This run uses the ASAP7 PDK with modified .lib files. The gates' delay, capacitance and power values were changed, so the results differ from those of the original ASAP7. The other PDK files (.lef, .gds, wire RC) are unchanged.

`src/rtl/trivium_pkg.sv`:
```
// Shared types and constants for the Trivium receive-side decrypt path.
package trivium_pkg;

    localparam int unsigned BYTE_W    = 8;
    localparam int unsigned DEF_DEPTH = 8;
    localparam int unsigned DEF_CNT_W = 16;

    typedef enum logic [1:0] {
        REINIT,
        WAIT,
        RUN
    } state_t;

endpackage

```
`src/rtl/trivium_stream_decrypt_byte_fifo.sv`:
```
// Single-clock byte FIFO with a first-word-fall-through head.
// Pointers carry an extra MSB so that full and empty can be told apart.
module byte_fifo
    import trivium_pkg::*;
#(
    parameter int unsigned DEPTH = DEF_DEPTH
) (
    input  logic                     clk,
    input  logic                     rst,
    input  logic                     push,
    input  logic [BYTE_W-1:0]        din,
    input  logic                     pop,
    output logic [BYTE_W-1:0]        dout,
    output logic                     full,
    output logic                     empty,
    output logic [$clog2(DEPTH):0]   level
);

    localparam int unsigned AW = $clog2(DEPTH);

    logic [AW:0]       wptr;
    logic [AW:0]       rptr;
    logic [BYTE_W-1:0] mem [DEPTH];
    logic              do_push;
    logic              do_pop;

    assign empty   = (wptr == rptr);
    assign full    = (wptr[AW] != rptr[AW]) && (wptr[AW-1:0] == rptr[AW-1:0]);
    assign level   = wptr - rptr;
    assign do_push = push && !full;
    assign do_pop  = pop && !empty;
    // Head reads as zero while empty so the plaintext port idles at a known value.
    assign dout    = empty ? '0 : mem[rptr[AW-1:0]];

    always_ff @(posedge clk) begin
        if (rst) begin
            wptr <= '0;
            rptr <= '0;
        end else begin
            if (do_push) wptr <= wptr + 1'b1;
            if (do_pop)  rptr <= rptr + 1'b1;
        end
    end

    always_ff @(posedge clk) begin
        if (do_push) mem[wptr[AW-1:0]] <= din;
    end

endmodule

```
`src/rtl/trivium_stream_decrypt.sv`:
```
// Receive-side Trivium decrypt: XORs ciphertext with keystream into a plaintext
// FIFO and owns keystream resynchronisation (reinit pulse, then wait for valid).
module trivium_stream_decrypt
    import trivium_pkg::*;
#(
    parameter int unsigned DEPTH = DEF_DEPTH,
    parameter int unsigned CNT_W = DEF_CNT_W
) (
    input  logic                     clk,
    input  logic                     rst,
    input  logic [BYTE_W-1:0]        ct_data,
    input  logic                     ct_valid,
    output logic                     ct_ready,
    input  logic [BYTE_W-1:0]        ks_byte,
    input  logic                     ks_valid,
    output logic                     ks_ready,
    output logic                     ks_reinit,
    input  logic                     resync,
    output logic [BYTE_W-1:0]        pt_data,
    output logic                     pt_valid,
    input  logic                     pt_ready,
    output logic [CNT_W-1:0]         byte_count,
    output logic [$clog2(DEPTH):0]   fifo_level,
    output logic                     busy
);

    state_t state;
    logic   fifo_full;
    logic   fifo_empty;
    logic   xfer;

    // Full is checked without regard to a same-cycle pop.
    assign ct_ready  = (state == RUN) && ks_valid && !fifo_full;
    assign xfer      = ct_valid && ct_ready;
    assign ks_ready  = xfer;
    assign ks_reinit = (state == REINIT);
    assign busy      = (state != RUN);
    assign pt_valid  = !fifo_empty;

    byte_fifo #(
        .DEPTH(DEPTH)
    ) u_fifo (
        .clk  (clk),
        .rst  (rst),
        .push (xfer),
        .din  (ct_data ^ ks_byte),
        .pop  (pt_ready),
        .dout (pt_data),
        .full (fifo_full),
        .empty(fifo_empty),
        .level(fifo_level)
    );

    always_ff @(posedge clk) begin
        if (rst) begin
            state      <= WAIT;
            byte_count <= '0;
        end else begin
            if (state == REINIT)
                byte_count <= '0;
            else if (xfer)
                byte_count <= byte_count + CNT_W'(1);

            if (resync) begin
                state <= REINIT;
            end else begin
                case (state)
                    REINIT:  state <= WAIT;
                    WAIT:    if (ks_valid) state <= RUN;
                    default: state <= state;
                endcase
            end
        end
    end

endmodule

```
`config.mk`:
```
export PLATFORM = asap7
export DESIGN_NAME = trivium_stream_decrypt
export DESIGN_NICKNAME = d
export VERILOG_FILES = /design/src/rtl/trivium_pkg.sv /design/src/rtl/trivium_stream_decrypt_byte_fifo.sv /design/src/rtl/trivium_stream_decrypt.sv
export SDC_FILE = /design/constraint.sdc
export NUM_CORES = 1
export LEC_CHECK = 0
export ABC_AREA = 1
export BC_NLDM_LIB_FILES = /design/modified/asap7sc7p5t_AO_RVT_FF_nldm_211120.lib /design/modified/asap7sc7p5t_INVBUF_RVT_FF_nldm_220122.lib /design/modified/asap7sc7p5t_OA_RVT_FF_nldm_211120.lib /design/modified/asap7sc7p5t_SIMPLE_RVT_FF_nldm_211120.lib /design/modified/asap7sc7p5t_SEQ_RVT_FF_nldm_220123.lib
export BUFFER_PORTS_ARGS = -buffer_cell BUFx2_ASAP7_75t_R
export CORE_ASPECT_RATIO = 0.7
export CORE_UTILIZATION = 59
export CORNER = BC
export DETAILED_ROUTE_END_ITERATION = 8
export PLACE_DENSITY = 0.78
export SYNTH_ARGS = -nofsm -noshare
export SYNTH_HDL_FRONTEND = slang
export SYNTH_SLANG_ARGS = --single-unit
```
`constraint.sdc`:
```
# times in ps, capacitances in fF
create_clock -name clk -period 405 [get_ports clk]
set_clock_uncertainty 5 [all_clocks]
set_input_delay 20.25 -clock clk [delete_from_list [all_inputs] [get_ports clk]]
set_output_delay 20.25 -clock clk [all_outputs]
set_load 5 [all_outputs]
```
`asap7_excerpts/config.mk`:
```
# From asap7/config.mk (excerpt)
# A value set with ?= is a default, which the design's own settings replace.
export DONT_USE_CELLS          = *x1p*_ASAP7* *xp*_ASAP7*
export DONT_USE_CELLS          += SDF* ICG*
export PLACE_DENSITY ?= 0.60
export MIN_ROUTING_LAYER       ?= M2
export MIN_CLK_ROUTING_LAYER   ?= M4
export MAX_ROUTING_LAYER       ?= M7
```
`asap7_excerpts/tech.lef`:
```
# From asap7/lef/asap7_tech_1x_201209.lef (excerpt)
LAYER M2
  TYPE ROUTING ;
  DIRECTION HORIZONTAL ;
  WIDTH 0.018 ;
  PITCH 0.045 0.036 ;
END M2
LAYER M3
  TYPE ROUTING ;
  DIRECTION VERTICAL ;
  PITCH 0.036 ;
  WIDTH 0.018 ;
END M3
LAYER M4
  TYPE ROUTING ;
  DIRECTION HORIZONTAL ;
  PITCH 0.048 ;
  WIDTH 0.024 ;
END M4
LAYER M5
  TYPE ROUTING ;
  DIRECTION VERTICAL ;
  PITCH 0.048 ;
  WIDTH 0.024 ;
END M5
LAYER M6
  TYPE ROUTING ;
  DIRECTION HORIZONTAL ;
  PITCH 0.064 ;
  WIDTH 0.032 ;
END M6
LAYER M7
  TYPE ROUTING ;
  DIRECTION VERTICAL ;
  PITCH 0.064 ;
  WIDTH 0.032 ;
  TYPE ROUTING ;
  DIRECTION VERTICAL ;
END M7
# From asap7/lef/asap7sc7p5t_28_R_1x_220121a.lef (excerpt)
SITE asap7sc7p5t
  CLASS CORE ;
  SIZE 0.054 BY 0.270 ;
END asap7sc7p5t
```
`asap7_excerpts/setRC.tcl`:
```
# From asap7/setRC.tcl (excerpt)
# Resistance in kohm and capacitance in fF, per um of wire. Final timing uses extracted values instead.
set_layer_rc -layer M2 -resistance 4.62311E-02 -capacitance 1.84542E-01
set_layer_rc -layer M3 -resistance 3.63251E-02 -capacitance 1.53955E-01
set_layer_rc -layer M4 -resistance 2.03083E-02 -capacitance 1.89434E-01
set_layer_rc -layer M5 -resistance 1.93005E-02 -capacitance 1.71593E-01
set_layer_rc -layer M6 -resistance 1.18619E-02 -capacitance 1.76146E-01
set_layer_rc -layer M7 -resistance 1.25311E-02 -capacitance 1.47030E-01
set_wire_rc -signal -resistance 3.23151E-02 -capacitance 1.73323E-01
set_wire_rc -clock -resistance 5.13971E-02 -capacitance 1.44549E-01
```
`asap7_excerpts/modified/cells.lib`:
```
/* Modified .lib (not the original ASAP7 values) */
/* An excerpt, not the whole library; the values are the modified ones that the flow read. It holds,
   for a selection of cell families, the type with the most instances after synthesis (run 1). Some
   cells of the worst setup path after synthesis (run 1) are included. Some of that path's arcs have
   their delay table, with only the index points near the path's slews and loads. Of an arc's
   conditions, only those that set its delay on the path are kept. The other tables are samples, cut
   to their first index points. Units and nominal conditions, the same in each file, are given once.
   Other cells, attributes and tables are omitted. */
/* /design/modified/asap7sc7p5t_AO_RVT_FF_nldm_211120.lib (modified) */
library (asap7sc7p5t_AO_RVT_FF_nldm_211120) {
  delay_model : table_lookup;
  capacitive_load_unit (1,ff);
  leakage_power_unit : "1pW";
  time_unit : "1ps";
  voltage_unit : "1V";
  nom_voltage : 0.77;
  lu_table_template (delay_template_7x7_x1) {
    variable_1 : input_net_transition;
    variable_2 : total_output_net_capacitance;
  }
  power_lut_template (power_template_7x7_x1) {
    variable_1 : input_transition_time;
    variable_2 : total_output_net_capacitance;
  }
  cell (AO21x1_ASAP7_75t_R) {
    area : 0.08748;
    leakage_power () {
      value : 74.6337;
    }
    pin (Y) {
      direction : output;
      function : "(A1 * A2) + (B)";
      internal_power () {
        related_pin : "B";
        when : "(!A1 * !A2)";
        rise_power (power_template_7x7_x1) {
          index_1 ("5, 10, 20");
          index_2 ("0.72, 1.44, 2.88");
          values ( \
            "0.122072, 0.127815, 0.132795", \
            "0.11621, 0.120936, 0.126091", \
            "0.112778, 0.117062, 0.122506" \
          );
        }
      }
    }
    pin (A1) {
      direction : input;
      capacitance : 0.496006;
    }
    pin (A2) {
      direction : input;
      capacitance : 0.507338;
    }
    pin (B) {
      direction : input;
      capacitance : 0.50757;
    }
  }
  cell (AOI21x1_ASAP7_75t_R) {
    area : 0.11664;
    pin (Y) {
      direction : output;
      function : "(!A1 * !B) + (!A2 * !B)";
      timing () {
        related_pin : "B";
        timing_sense : negative_unate;
        timing_type : combinational;
        when : "(A1 * !A2)";
        cell_rise (delay_template_7x7_x1) {
          index_1 ("20, 40");
          index_2 ("0.36, 0.72, 1.44");
          values ( \
            "11.5333, 13.0465, 15.7944", \
            "14.7543, 16.704, 20.3158" \
          );
        }
      }
    }
    pin (A1) {
      direction : input;
      capacitance : 0.991832;
    }
    pin (A2) {
      direction : input;
      capacitance : 0.871816;
    }
    pin (B) {
      direction : input;
      capacitance : 0.993296;
    }
  }
}
/* /design/modified/asap7sc7p5t_INVBUF_RVT_FF_nldm_220122.lib (modified) */
library (asap7sc7p5t_INVBUF_RVT_FF_nldm_211120) {
  lu_table_template (delay_template_7x7_x1) {
    variable_1 : input_net_transition;
    variable_2 : total_output_net_capacitance;
  }
  cell (BUFx2_ASAP7_75t_R) {
    area : 0.0729;
    leakage_power () {
      value : 71.3225;
    }
    pin (Y) {
      direction : output;
      function : "A";
    }
    pin (A) {
      direction : input;
      capacitance : 0.646287;
    }
  }
  cell (BUFx6f_ASAP7_75t_R) {
    area : 0.1458;
    pin (Y) {
      direction : output;
      function : "A";
      timing () {
        related_pin : "A";
        timing_sense : positive_unate;
        timing_type : combinational;
        cell_rise (delay_template_7x7_x1) {
          index_1 ("10, 20, 40");
          index_2 ("5.76, 11.52");
          values ( \
            "18.9233, 22.7381", \
            "22.2701, 26.1014", \
            "26.8828, 30.81" \
          );
        }
      }
    }
    pin (A) {
      direction : input;
      capacitance : 1.49314;
    }
  }
  cell (INVx1_ASAP7_75t_R) {
    area : 0.04374;
    leakage_power () {
      value : 34.247;
    }
    pin (Y) {
      direction : output;
      function : "!A";
      timing () {
        related_pin : "A";
        timing_sense : negative_unate;
        timing_type : combinational;
        cell_fall (delay_template_7x7_x1) {
          index_1 ("20, 40, 80, 160");
          index_2 ("1.44, 2.88, 5.76");
          values ( \
            "16.5611, 23.405, 34.6362", \
            "21.2172, 30.4717, 44.4173", \
            "26.9357, 39.1542, 58.0718", \
            "33.586, 49.9805, 74.7252" \
          );
        }
      }
    }
    pin (A) {
      direction : input;
      capacitance : 0.786273;
    }
  }
}
/* /design/modified/asap7sc7p5t_OA_RVT_FF_nldm_211120.lib (modified) */
library (asap7sc7p5t_OA_RVT_FF_nldm_211120) {
  lu_table_template (delay_template_7x7_x1) {
    variable_1 : input_net_transition;
    variable_2 : total_output_net_capacitance;
  }
  cell (OAI21x1_ASAP7_75t_R) {
    area : 0.11664;
    leakage_power () {
      value : 145.604;
    }
    pin (Y) {
      direction : output;
      function : "(!A1 * !A2) + (!B)";
      timing () {
        related_pin : "A1";
        timing_sense : negative_unate;
        timing_type : combinational;
        cell_rise (delay_template_7x7_x1) {
          index_1 ("5, 10");
          index_2 ("0.72, 1.44, 2.88");
          values ( \
            "12.961, 16.2181, 22.5199", \
            "15.5202, 18.7262, 25.0473" \
          );
        }
      }
    }
    pin (A1) {
      direction : input;
      capacitance : 1.04094;
    }
    pin (A2) {
      direction : input;
      capacitance : 0.906293;
    }
    pin (B) {
      direction : input;
      capacitance : 1.15827;
    }
  }
}
/* /design/modified/asap7sc7p5t_SIMPLE_RVT_FF_nldm_211120.lib (modified) */
library (asap7sc7p5t_SIMPLE_RVT_FF_nldm_250407) {
  lu_table_template (delay_template_7x7) {
    variable_1 : input_net_transition;
    variable_2 : total_output_net_capacitance;
  }
  power_lut_template (power_template_7x7) {
    variable_1 : input_transition_time;
    variable_2 : total_output_net_capacitance;
  }
  cell (AND3x1_ASAP7_75t_R) {
    area : 0.08748;
    cell_leakage_power : 105.751;
    leakage_power () {
      value : 105.751;
    }
    pin (Y) {
      direction : output;
      function : "(A * B * C)";
      timing () {
        related_pin : "A";
        timing_sense : positive_unate;
        timing_type : combinational;
        cell_rise (delay_template_7x7) {
          index_1 ("40, 80, 160");
          index_2 ("1.44, 2.88, 5.76");
          values ( \
            "40.39, 47.5221, 60.2578", \
            "47.9741, 55.031, 67.7272", \
            "58.7892, 65.9868, 78.6646" \
          );
        }
      }
    }
    pin (A) {
      direction : input;
      capacitance : 0.56839;
    }
    pin (B) {
      direction : input;
      capacitance : 0.532829;
    }
    pin (C) {
      direction : input;
      capacitance : 0.561513;
    }
  }
  cell (FAx1_ASAP7_75t_R) {
    area : 0.20412;
    cell_leakage_power : 202.148;
    leakage_power () {
      value : 202.148;
    }
    pin (CON) {
      direction : output;
      function : "(!A * !B) + (!A * !CI) + (!B * !CI)";
      timing () {
        related_pin : "A";
        timing_sense : negative_unate;
        timing_type : combinational;
        cell_rise (delay_template_7x7) {
          index_1 ("5, 10, 20");
          index_2 ("0.72, 1.44, 2.88");
          values ( \
            "19.9455, 25.3129, 35.9298", \
            "21.8686, 27.2541, 37.9025", \
            "25.3865, 30.7717, 41.447" \
          );
        }
      }
    }
    pin (SN) {
      direction : output;
      function : "(A * B * !CI) + (A * !B * CI) + (!A * B * CI) + (!A * !B * !CI)";
    }
    pin (A) {
      direction : input;
      capacitance : 1.81852;
    }
    pin (B) {
      direction : input;
      capacitance : 1.99536;
    }
    pin (CI) {
      direction : input;
      capacitance : 1.46965;
    }
  }
  cell (NAND2x1_ASAP7_75t_R) {
    area : 0.08748;
    cell_leakage_power : 101.502;
    leakage_power () {
      value : 101.502;
    }
    pin (Y) {
      direction : output;
      function : "(!A) + (!B)";
      timing () {
        related_pin : "A";
        timing_sense : negative_unate;
        timing_type : combinational;
        cell_rise (delay_template_7x7) {
          index_1 ("20, 40, 80, 160");
          index_2 ("0.72, 1.44, 2.88");
          values ( \
            "21.8839, 26.1498, 33.3999", \
            "29.3566, 34.8392, 44.2859", \
            "40.2762, 47.4676, 59.9096", \
            "56.8272, 66.3714, 82.7517" \
          );
        }
      }
    }
    pin (A) {
      direction : input;
      capacitance : 0.960292;
    }
    pin (B) {
      direction : input;
      capacitance : 0.961689;
    }
  }
  cell (NOR2x1_ASAP7_75t_R) {
    area : 0.08748;
    cell_leakage_power : 37.6158;
    leakage_power () {
      value : 37.6158;
    }
    pin (Y) {
      direction : output;
      function : "(!A * !B)";
      timing () {
        related_pin : "B";
        timing_sense : negative_unate;
        timing_type : combinational;
        cell_fall (delay_template_7x7) {
          index_1 ("5, 10, 20");
          index_2 ("0.72, 1.44");
          values ( \
            "9.28099, 12.2166", \
            "11.4209, 14.6064", \
            "14.1846, 18.3967" \
          );
        }
      }
      internal_power () {
        related_pin : "B";
        rise_power (power_template_7x7) {
          index_1 ("5, 10");
          index_2 ("0.72, 1.44");
          values ( \
            "0.850854, 0.870518", \
            "0.828992, 0.845299" \
          );
        }
      }
    }
    pin (A) {
      direction : input;
      capacitance : 1.23107;
    }
    pin (B) {
      direction : input;
      capacitance : 1.24773;
    }
  }
  cell (OR3x1_ASAP7_75t_R) {
    area : 0.08748;
    cell_leakage_power : 77.1751;
    leakage_power () {
      value : 77.1751;
    }
    pin (Y) {
      direction : output;
      function : "(A) + (B) + (C)";
      timing () {
        related_pin : "A";
        timing_sense : positive_unate;
        timing_type : combinational;
        cell_rise (delay_template_7x7) {
          index_1 ("5, 10, 20");
          index_2 ("0.72, 1.44");
          values ( \
            "13.081, 15.8066", \
            "14.9238, 17.6528", \
            "17.4408, 20.2091" \
          );
        }
      }
    }
    pin (A) {
      direction : input;
      capacitance : 0.568715;
    }
    pin (B) {
      direction : input;
      capacitance : 0.533473;
    }
    pin (C) {
      direction : input;
      capacitance : 0.562253;
    }
  }
  cell (XNOR2x2_ASAP7_75t_R) {
    area : 0.16038;
    cell_leakage_power : 213.024;
    leakage_power () {
      value : 213.024;
    }
    pin (Y) {
      direction : output;
      function : "(A * B) + (!A * !B)";
      timing () {
        related_pin : "A";
        timing_sense : non_unate;
        timing_type : combinational;
        cell_rise (delay_template_7x7) {
          index_1 ("5, 10, 20");
          index_2 ("1.44, 2.88, 5.76");
          values ( \
            "36.4941, 40.4848, 47.6494", \
            "38.5276, 42.5278, 49.6852", \
            "42.0867, 46.0817, 53.2576" \
          );
        }
      }
    }
    pin (A) {
      direction : input;
      capacitance : 0.995661;
    }
    pin (B) {
      direction : input;
      capacitance : 0.933193;
    }
  }
}
/* /design/modified/asap7sc7p5t_SEQ_RVT_FF_nldm_220123.lib (modified) */
library (asap7sc7p5t_SEQ_RVT_FF_nldm_220123) {
  lu_table_template (delay_template_7x7) {
    variable_1 : input_net_transition;
    variable_2 : total_output_net_capacitance;
  }
  power_lut_template (passive_power_template_7x1) {
    variable_1 : input_transition_time;
  }
  cell (DFFHQNx1_ASAP7_75t_R) {
    area : 0.2916;
    leakage_power () {
      value : 152.205;
    }
    pin (QN) {
      direction : output;
      function : "IQN";
      timing () {
        related_pin : "CLK";
        timing_sense : non_unate;
        timing_type : rising_edge;
        cell_rise (delay_template_7x7) {
          index_1 ("5, 10, 20");
          index_2 ("2.88, 5.76, 11.52");
          values ( \
            "67.6273, 82.1227, 107.496", \
            "70.0748, 84.6028, 109.997", \
            "74.2064, 88.7042, 114.076" \
          );
        }
      }
    }
    pin (CLK) {
      direction : input;
      capacitance : 0.579431;
      internal_power () {
        when : "(!D * !QN)";
        fall_power (passive_power_template_7x1) {
          index_1 ("5, 10, 20");
          values ( \
            "1.1898, 1.18019, 1.17165" \
          );
        }
      }
    }
    pin (D) {
      direction : input;
      capacitance : 0.689698;
    }
    ff (IQN,IQNN) {
      clocked_on : "CLK";
      next_state : "!D";
    }
  }
}
```
Results with the modified .lib:
* Use of the excerpt's cells after synthesis (run 1)
** Cells by type
- DFFHQNx1 :: number 93, area of all instances 27.119 sq um
- AO21x1 :: number 91, area of all instances 7.961 sq um
- INVx1 :: number 77, area of all instances 3.368 sq um
- AOI21x1 :: number 59, area of all instances 6.882 sq um
- NOR2x1 :: number 57, area of all instances 4.986 sq um
- NAND2x1 :: number 26, area of all instances 2.274 sq um
- OAI21x1 :: number 25, area of all instances 2.916 sq um
- AND3x1 :: number 25, area of all instances 2.187 sq um
- BUFx2 :: number 20, area of all instances 1.458 sq um
- BUFx6f :: number 10, area of all instances 1.458 sq um
- XNOR2x2 :: number 9, area of all instances 1.443 sq um
- OR3x1 :: number 4, area of all instances 0.350 sq um
- FAx1 :: number 2, area of all instances 0.408 sq um
- types not in the excerpt (13) :: number 53, area of all instances 7.742 sq um
- total :: number 551, area of all instances 70.553 sq um

* Slew, load and delay along the worst setup path after synthesis (run 1)
No wires, ideal clock.
** Launch
- Path kind :: register -> register
- Launch clock arrival :: 0.0 ps
** Arc by arc
- DFFHQNx1 :: timing arc CLK to QN, edges rise to rise, input transition 0.0 ps, output load 6.71 fF, arc delay 83.8 ps, output arrival 83.8 ps
- INVx1 :: timing arc A to Y, edges rise to fall, input transition 75.2 ps, output load 3.05 fF, arc delay 39.2 ps, output arrival 123.0 ps
- NAND2x1 :: timing arc A to Y, edges fall to rise, input transition 50.0 ps, output load 0.73 fF, arc delay 32.1 ps, output arrival 155.1 ps
- AOI211x1 :: timing arc A1 to Y, edges rise to fall, input transition 33.2 ps, output load 2.57 fF, arc delay 27.5 ps, output arrival 182.7 ps
- AOI21x1 :: timing arc A2 to Y, edges fall to rise, input transition 42.9 ps, output load 7.84 fF, arc delay 39.5 ps, output arrival 222.2 ps
- AND3x1 :: timing arc A to Y, edges rise to rise, input transition 60.9 ps, output load 1.49 fF, arc delay 44.6 ps, output arrival 266.8 ps
- BUFx6f :: timing arc A to Y, edges rise to rise, input transition 22.7 ps, output load 8.98 fF, arc delay 25.0 ps, output arrival 291.9 ps
- BUFx6f :: timing arc A to Y, edges rise to rise, input transition 16.7 ps, output load 9.46 fF, arc delay 23.6 ps, output arrival 315.5 ps
- NOR2x1 :: timing arc B to Y, edges rise to fall, input transition 17.1 ps, output load 0.99 fF, arc delay 14.8 ps, output arrival 330.3 ps
- AOI21x1 :: timing arc B to Y, edges fall to rise, input transition 20.8 ps, output load 0.69 fF, arc delay 13.1 ps, output arrival 343.4 ps
** At the end point
- Arrival :: 343.4 ps
- Data required time :: 378.3 ps
- Path slack :: 34.9 ps

Results with the modified .lib:
==> impl_metrics.env, run 1 <==
export IMPL_outcome="finished, final reports clean"
export IMPL_drive_gt1_share_pct=22.5
export IMPL_post_route_period_util_pct=95.6
export IMPL_yosys_top_cells_count="DFFHQNx1, AO21x1, INVx1, AOI21x1, NOR2x1"
export IMPL_grt_max_degree=41
export IMPL_hold_depth=3
export IMPL_fin_ws_ps=17.7
export IMPL_max_stage_delay_ps=78
export IMPL_routed_via_density=6.94
export IMPL_total_power_w=0.000988
export IMPL_path_cells="INVx2 -> NAND2x1 -> AOI211x1 -> NAND2x2 -> INVx2 -> AOI211x1 -> BUFx2"
export IMPL_regArea_sq_um=27.1
export IMPL_initial_core_util_pct=60.8
export IMPL_grtUsageTotal_pct=9.74
export IMPL_fp_row_count=33
export IMPL_max_clock_path_buffers=2
export IMPL_async_flop_share_pct=0
export IMPL_yosysTopAreaCell="DFFHQNx1"
export IMPL_first_pass_iters=3
export IMPL_ff2ff_path_depth=8
export IMPL_crit_path_start_kind="flip-flop"
export IMPL_vias=4768
export IMPL_cts_tree="done"
export IMPL_route_m3_wl_um=602
export IMPL_nNetsFinal=640
export IMPL_syn_nets=575
export IMPL_multi_input_area_sq_um=36.7
export IMPL_maxCapViolations=0
export IMPL_area_delta_synth_final_pct=10.4
export IMPL_synth_ff_type="DFFHQNx1"
export IMPL_grt_remaining_overflow=0
export IMPL_fillers=600
export IMPL_syn_inst=551
export IMPL_worst_path_stages=7
export IMPL_irDropWorstVdd_mv=3.82
export IMPL_die_y_um=11.1
export IMPL_die_x_um=15.1
export IMPL_wl_per_cell_um=1.89
export IMPL_cp_top_family="buffers and inverters"
export IMPL_place_hpwl_um=930
export IMPL_grt_pass1_vias=4424
export IMPL_cellLeakagePower_nw=49.5
export IMPL_synth_area_leaders="DFFHQNx1, AO21x1, AOI21x1"
export IMPL_avgSynthCellArea_sq_um=0.128
export IMPL_core_region_area_sq_um=116
export IMPL_worst_slew_pin_slew_ps=183
export IMPL_grt_pass1_wl_um=2110
export IMPL_grt_setup_unrepaired="no"
export IMPL_clock_latency_ps=67
export IMPL_synth_warnings=1
export IMPL_critPathCaptureType="primary output"
export IMPL_wl_m2_um=533
export IMPL_drv_slew=0
export IMPL_ant_nets=0
export IMPL_cts_buffers_inserted=9
export IMPL_critPathKind="reg2out"
export IMPL_htreeDepth=3
export IMPL_slowest_stage="DFFHQNx1"
export IMPL_synth_cell_type_count=26
export IMPL_period_needed_ps=387
export IMPL_ys_seq_elements=93
export IMPL_root_buffer="BUFx4"
export IMPL_drc=0
export IMPL_wirelength_um=1300
export IMPL_powerDensity_nw_per_um2=12700
export IMPL_synth_top_area_share_pct=38.4
export IMPL_arrival_ps=362
export IMPL_final_hold_viol_count=0
export IMPL_dieArea_sq_um=168
export IMPL_place_congestion=0.556
export IMPL_n_antenna_cell=0
export IMPL_path_clk_slew_ps=28
export IMPL_fmax_mhz=2580
export IMPL_fin_cells=687
export IMPL_yosysSeqAreaShare_pct=38.4
export IMPL_slew_headroom_pct=42.8
export IMPL_cp_num_buf_inv=3
export IMPL_clock_sinks=93
export IMPL_path_max_fanout=8
export IMPL_yosysMostFrequentCell="DFFHQNx1"
export IMPL_final_setup_viol_count=0
export IMPL_post_place_ws_ps=63.9
export IMPL_setup_tns_ps=0
export IMPL_first_iter_violations=128
export IMPL_placed_cells=654
export IMPL_worst_ep_required_time_ps=380
export IMPL_io_buffers=54
export IMPL_hold_class="in2reg"
export IMPL_ioPinCount=55
export IMPL_wl_m4_um=113
export IMPL_synth_area_sq_um=70.6
registers in the layout, indices dropped and copies added (netlist names), named ones only:
| signal | count |
|---|---|
| u_fifo.mem | 64 |
| byte_count | 16 |
| u_fifo.rptr | 4 |
| u_fifo.wptr | 4 |
| state | 2 |
where the power goes:
group | total [W] | leakage, nW | switching (W) | internal, W
clock | 0.000318 | 1.34 | 0.000129 | 0.000188
combinational | 0.0000803 | 33.5 | 0.0000388 | 0.0000415
sequential | 0.000591 | 14.6 | 0.00000511 | 0.000585
total | 0.000988 | 49.5 | 0.000173 | 0.000815
through the flow:
step / utilization (%) / cell area [sq um] / hold WS, ps
after floorplan: - / 70.6 / 6.90
after global placement: 64.3 / 74.5 / 25.7
after detailed placement: 64.3 / 74.5 / 26.2
after CTS: 66.9 / 77.5 / 0.240
after global routing: 67.2 / 77.9 / 0.0158
final: 67.2 / 77.9 / 2.56
path summary, 6_finish.rpt:
check	slack, ps	start	endpoint
max	18	u_fifo.rptr[2]	pt_data[0]
min	3	ct_data[0]	u_fifo.mem[2][0]
max reg2reg	52	u_fifo.rptr[2]	byte_count[9]
min reg2reg	52	byte_count[15]	byte_count[15]
cell type report:
cell class,count,share of cell area (%)
Multi-Input combinational cell,347,47.2
Sequential cell,93,34.8
Timing Repair Buffer,86,8.44
Inverter,79,4.51
Clock buffer,15,2.49
Tap cell,66,2.47
Clock inverter,1,0.0749
cell families after synthesis:
logic type | count (synthesis) | synth area share, %
AOI/OAI and AO/OA | 207 | 32.7
xor gates and xnor gates | 14 | 3.18
adders and majority gates | 2 | 0.579
buffers and inverters | 111 | 9.57
DFF | 93 | 38.4
and+or+nand+nor | 124 | 15.6
worst register-to-register path, stage by stage, from the launching register on:
cell,delay (ps)
DFFHQNx1,77
INVx2,36
NAND2x1,18
AOI211x1,29
AOI211x1,25
BUFx6f,37
BUFx3,55
NAND2x1,46
AOI221x1,18
layout by cell type (no fill, tap or decap):
cell / instances
AND2x2: 7
AND3x1: 25
AO21x1: 91
AO31x2: 1
AOI211x1: 16
AOI21x1: 59
AOI221x1: 7
BUFx16f: 2
BUFx2: 71
BUFx3: 16
BUFx4: 9
BUFx4f: 2
BUFx6f: 1
DFFHQNx1: 93
FAx1: 2
INVx1: 75
INVx2: 5
NAND2x1: 25
NAND2x2: 2
NOR2x1: 57
NOR3x1: 1
OA21x2: 8
OAI21x1: 25
OR2x2: 2
OR3x1: 4
OR4x1: 1
XNOR2x2: 9
XOR2x2: 5
what timing repair did:
item                                    in CTS  in global routing
endpoints found under the setup margin       8                  9
hold buffers                                13                  2
pin swaps                                    0                  1
resized for setup                            1                  2
setup buffers                                0                  2
endpoints found under the hold margin       13                  3
layer usage:
layer,vias up,track usage (%),part of all wire [%]
M1,1941,-,-
M5,0,2.69,3.4
M7,-,0,0
M3,232,18.2,46
M6,0,0,0
M2,2540,23.4,41
M4,55,3.22,8.7
Note: power is estimated with default switching activity, not from simulation.
==> inputs of run 2 (changes only) <==
- ABC_AREA: 1 -> unset
Results with the modified .lib:
==> run 2 against run 1 <==
  * Final area shrank 2.2%
  * First-iteration DRC count is 32% lower
  * Area after synthesis down 2.1%
  * Final cell count fell by 2.2%
  * Global-route usage fell by 0.16 points
  * Die area is 1.8% lower
  * Core utilization is 0.66 points lower
  * Synthesized cell count fell by 2.0%
  * Maximum frequency is 0.97% lower
  * Flip-flop and latch count unchanged
  * Critical path type unchanged
  * Largest power group unchanged
==> impl_metrics.env, run 2 <==
export IMPL_fmax_mhz=2560
export IMPL_synth_ff_type="DFFHQNx1"
export IMPL_syn_inst=540
export IMPL_placed_cells=638
export IMPL_first_pass_iters=3
export IMPL_yosysTopAreaCell="DFFHQNx1"
export IMPL_path_max_fanout=8
export IMPL_initial_core_util_pct=60.3
export IMPL_clock_sinks=93
export IMPL_maxCapViolations=0
export IMPL_n_antenna_cell=0
export IMPL_place_congestion=0.569
export IMPL_slew_headroom_pct=55.2
export IMPL_ant_nets=0
export IMPL_drc=0
export IMPL_ioPinCount=55
export IMPL_fp_row_count=33
export IMPL_final_core_util_pct=66.5
export IMPL_layout_common_cells="DFFHQNx1, NAND2x1, INVx1, BUFx2, OA21x2"
export IMPL_path_clk_slew_ps=29
export IMPL_cellLeakagePower_nw=66.8
export IMPL_fin_cells=672
export IMPL_setup_tns_ps=0
export IMPL_final_hold_viol_count=0
export IMPL_synth_warnings=1
export IMPL_area_delta_synth_final_pct=10.3
export IMPL_synth_top_area_share_pct=39.3
export IMPL_irDropWorstVdd_mv=4.08
export IMPL_grt_remaining_overflow=0
export IMPL_worst_slew_pin_slew_ps=143
export IMPL_grt_setup_unrepaired="no"
export IMPL_first_iter_violations=87
export IMPL_io_buffers=54
export IMPL_drive_gt1_share_pct=42.7
export IMPL_worst_ep_required_time_ps=380
export IMPL_async_flop_share_pct=0
export IMPL_htreeDepth=3
export IMPL_die_y_um=11.1
export IMPL_ys_seq_elements=93
export IMPL_grt_pass1_wl_um=2050
export IMPL_wirelength_um=1280
export IMPL_powerDensity_nw_per_um2=12300
export IMPL_synth_area_leaders="DFFHQNx1, NAND2x1, OA21x2"
export IMPL_cts_buffers_inserted=9
export IMPL_synth_cell_type_count=34
export IMPL_dieArea_sq_um=165
export IMPL_grt_max_degree=65
export IMPL_yosys_top_cells_count="DFFHQNx1, NAND2x1, INVx1, OA21x2, AND2x2"
export IMPL_period_needed_ps=391
export IMPL_wl_per_cell_um=1.91
export IMPL_place_hpwl_um=918
export IMPL_clock_latency_ps=67
export IMPL_largest_reg_flops=64
export IMPL_final_common_cell="DFFHQNx1"
export IMPL_post_route_period_util_pct=96.6
export IMPL_crit_path_start_kind="flip-flop"
export IMPL_critPathKind="reg2out"
export IMPL_syn_nets=564
export IMPL_root_buffer="BUFx4"
export IMPL_vias=4730
export IMPL_nNetsFinal=625
export IMPL_routed_via_density=7.04
export IMPL_avgSynthCellArea_sq_um=0.128
export IMPL_final_setup_viol_count=0
export IMPL_critPathCaptureType="primary output"
export IMPL_design_area_sq_um=76.2
export IMPL_grtUsageTotal_pct=9.58
export IMPL_grt_pass1_vias=4393
export IMPL_placed_cell_area_sq_um=73.0
export IMPL_arrival_ps=366
export IMPL_hold_class="in2reg"
export IMPL_cts_tree="done"
export IMPL_drv_slew=0
export IMPL_outcome="finished, final reports clean"
export IMPL_die_x_um=14.9
export IMPL_yosysSeqAreaShare_pct=39.3
export IMPL_max_clock_path_buffers=2
export IMPL_synth_area_sq_um=69.1
export IMPL_core_region_area_sq_um=115
export IMPL_yosysMostFrequentCell="DFFHQNx1"
## run 2: where the power goes
part,switching (W),internal [W],leakage [nW]
registers,0.00000765,0.000585,14.2
clock network,0.000128,0.000137,1.05
logic,0.0000319,0.0000501,51.6
## run 2: routing by layer
| metal | up-vias | routed length, um | GRT usage, % |
|---|---|---|---|
| M7 | - | 0 | 0 |
| M6 | 0 | 0 | 0 |
| M2 | 2580 | 524 | 22.6 |
| M1 | 1876 | - | - |
| M5 | 0 | 30 | 2.36 |
| M4 | 45 | 124 | 3.07 |
| M3 | 229 | 603 | 18.6 |
## run 2: path summary, 6_finish.rpt
kind | start | to | slack (ps) | depth (start not counted)
worst min-delay path | resync | state[1] | 14 | 6
worst max-delay path | u_fifo.rptr[0] | ks_ready | 14 | 6
worst max register to register | u_fifo.wptr[2] | u_fifo.mem[0][2] | 22 | 6
worst min register to register | u_fifo.mem[2][4] | u_fifo.mem[2][4] | 52 | 1
## run 2: cells by family after synthesis
logic type | synth area share, %
AOI/OAI and AO/OA | 18.3
xor gates and xnor gates | 6.33
buffers and inverters | 8.64
adders and majority gates | 0.591
DFF | 39.3
and+or+nand+nor | 26.8
## run 2: metrics by stage
step,power [W],hold WS [ps],worst slack [ps]
4_1_cts,0.000941,10.3,3.34
5_1_grt,0.000954,13.2,1.58
2_1_floorplan,0.000679,19.9,41.6
3_3_place_gp,0.000692,37.0,34.9
6_report,0.000940,13.6,13.9
3_5_place_dp,0.000693,38.2,28.4
## run 2: critical path: stages, from the launching register on
cell      delay [ps]
DFFHQNx2          82
XNOR2x1           43
INVx4             14
OR4x2             56
NAND2x2           41
INVx6             26
BUFx3             32
## run 2: what timing repair did
action / 4_1_cts / 5_1_grt
hold endpoints to repair: 8 / 0
gates resized for setup: 4 / 3
setup endpoints to repair: 2 / 2
hold buffers: 10 / 0
setup buffers: 5 / 3
pin swaps: 2 / 2
gates cloned: 0 / 0
## run 2: cell type report
class                   count  area (sq um)
inverters                  74          3.38
clock buffers              12          1.39
clock inverters             4         0.248
fillers                   613          38.4
multi-input cells         344          36.0
repair buffers             79          6.05
flip-flops and latches     93          27.2
well taps                  66          1.92
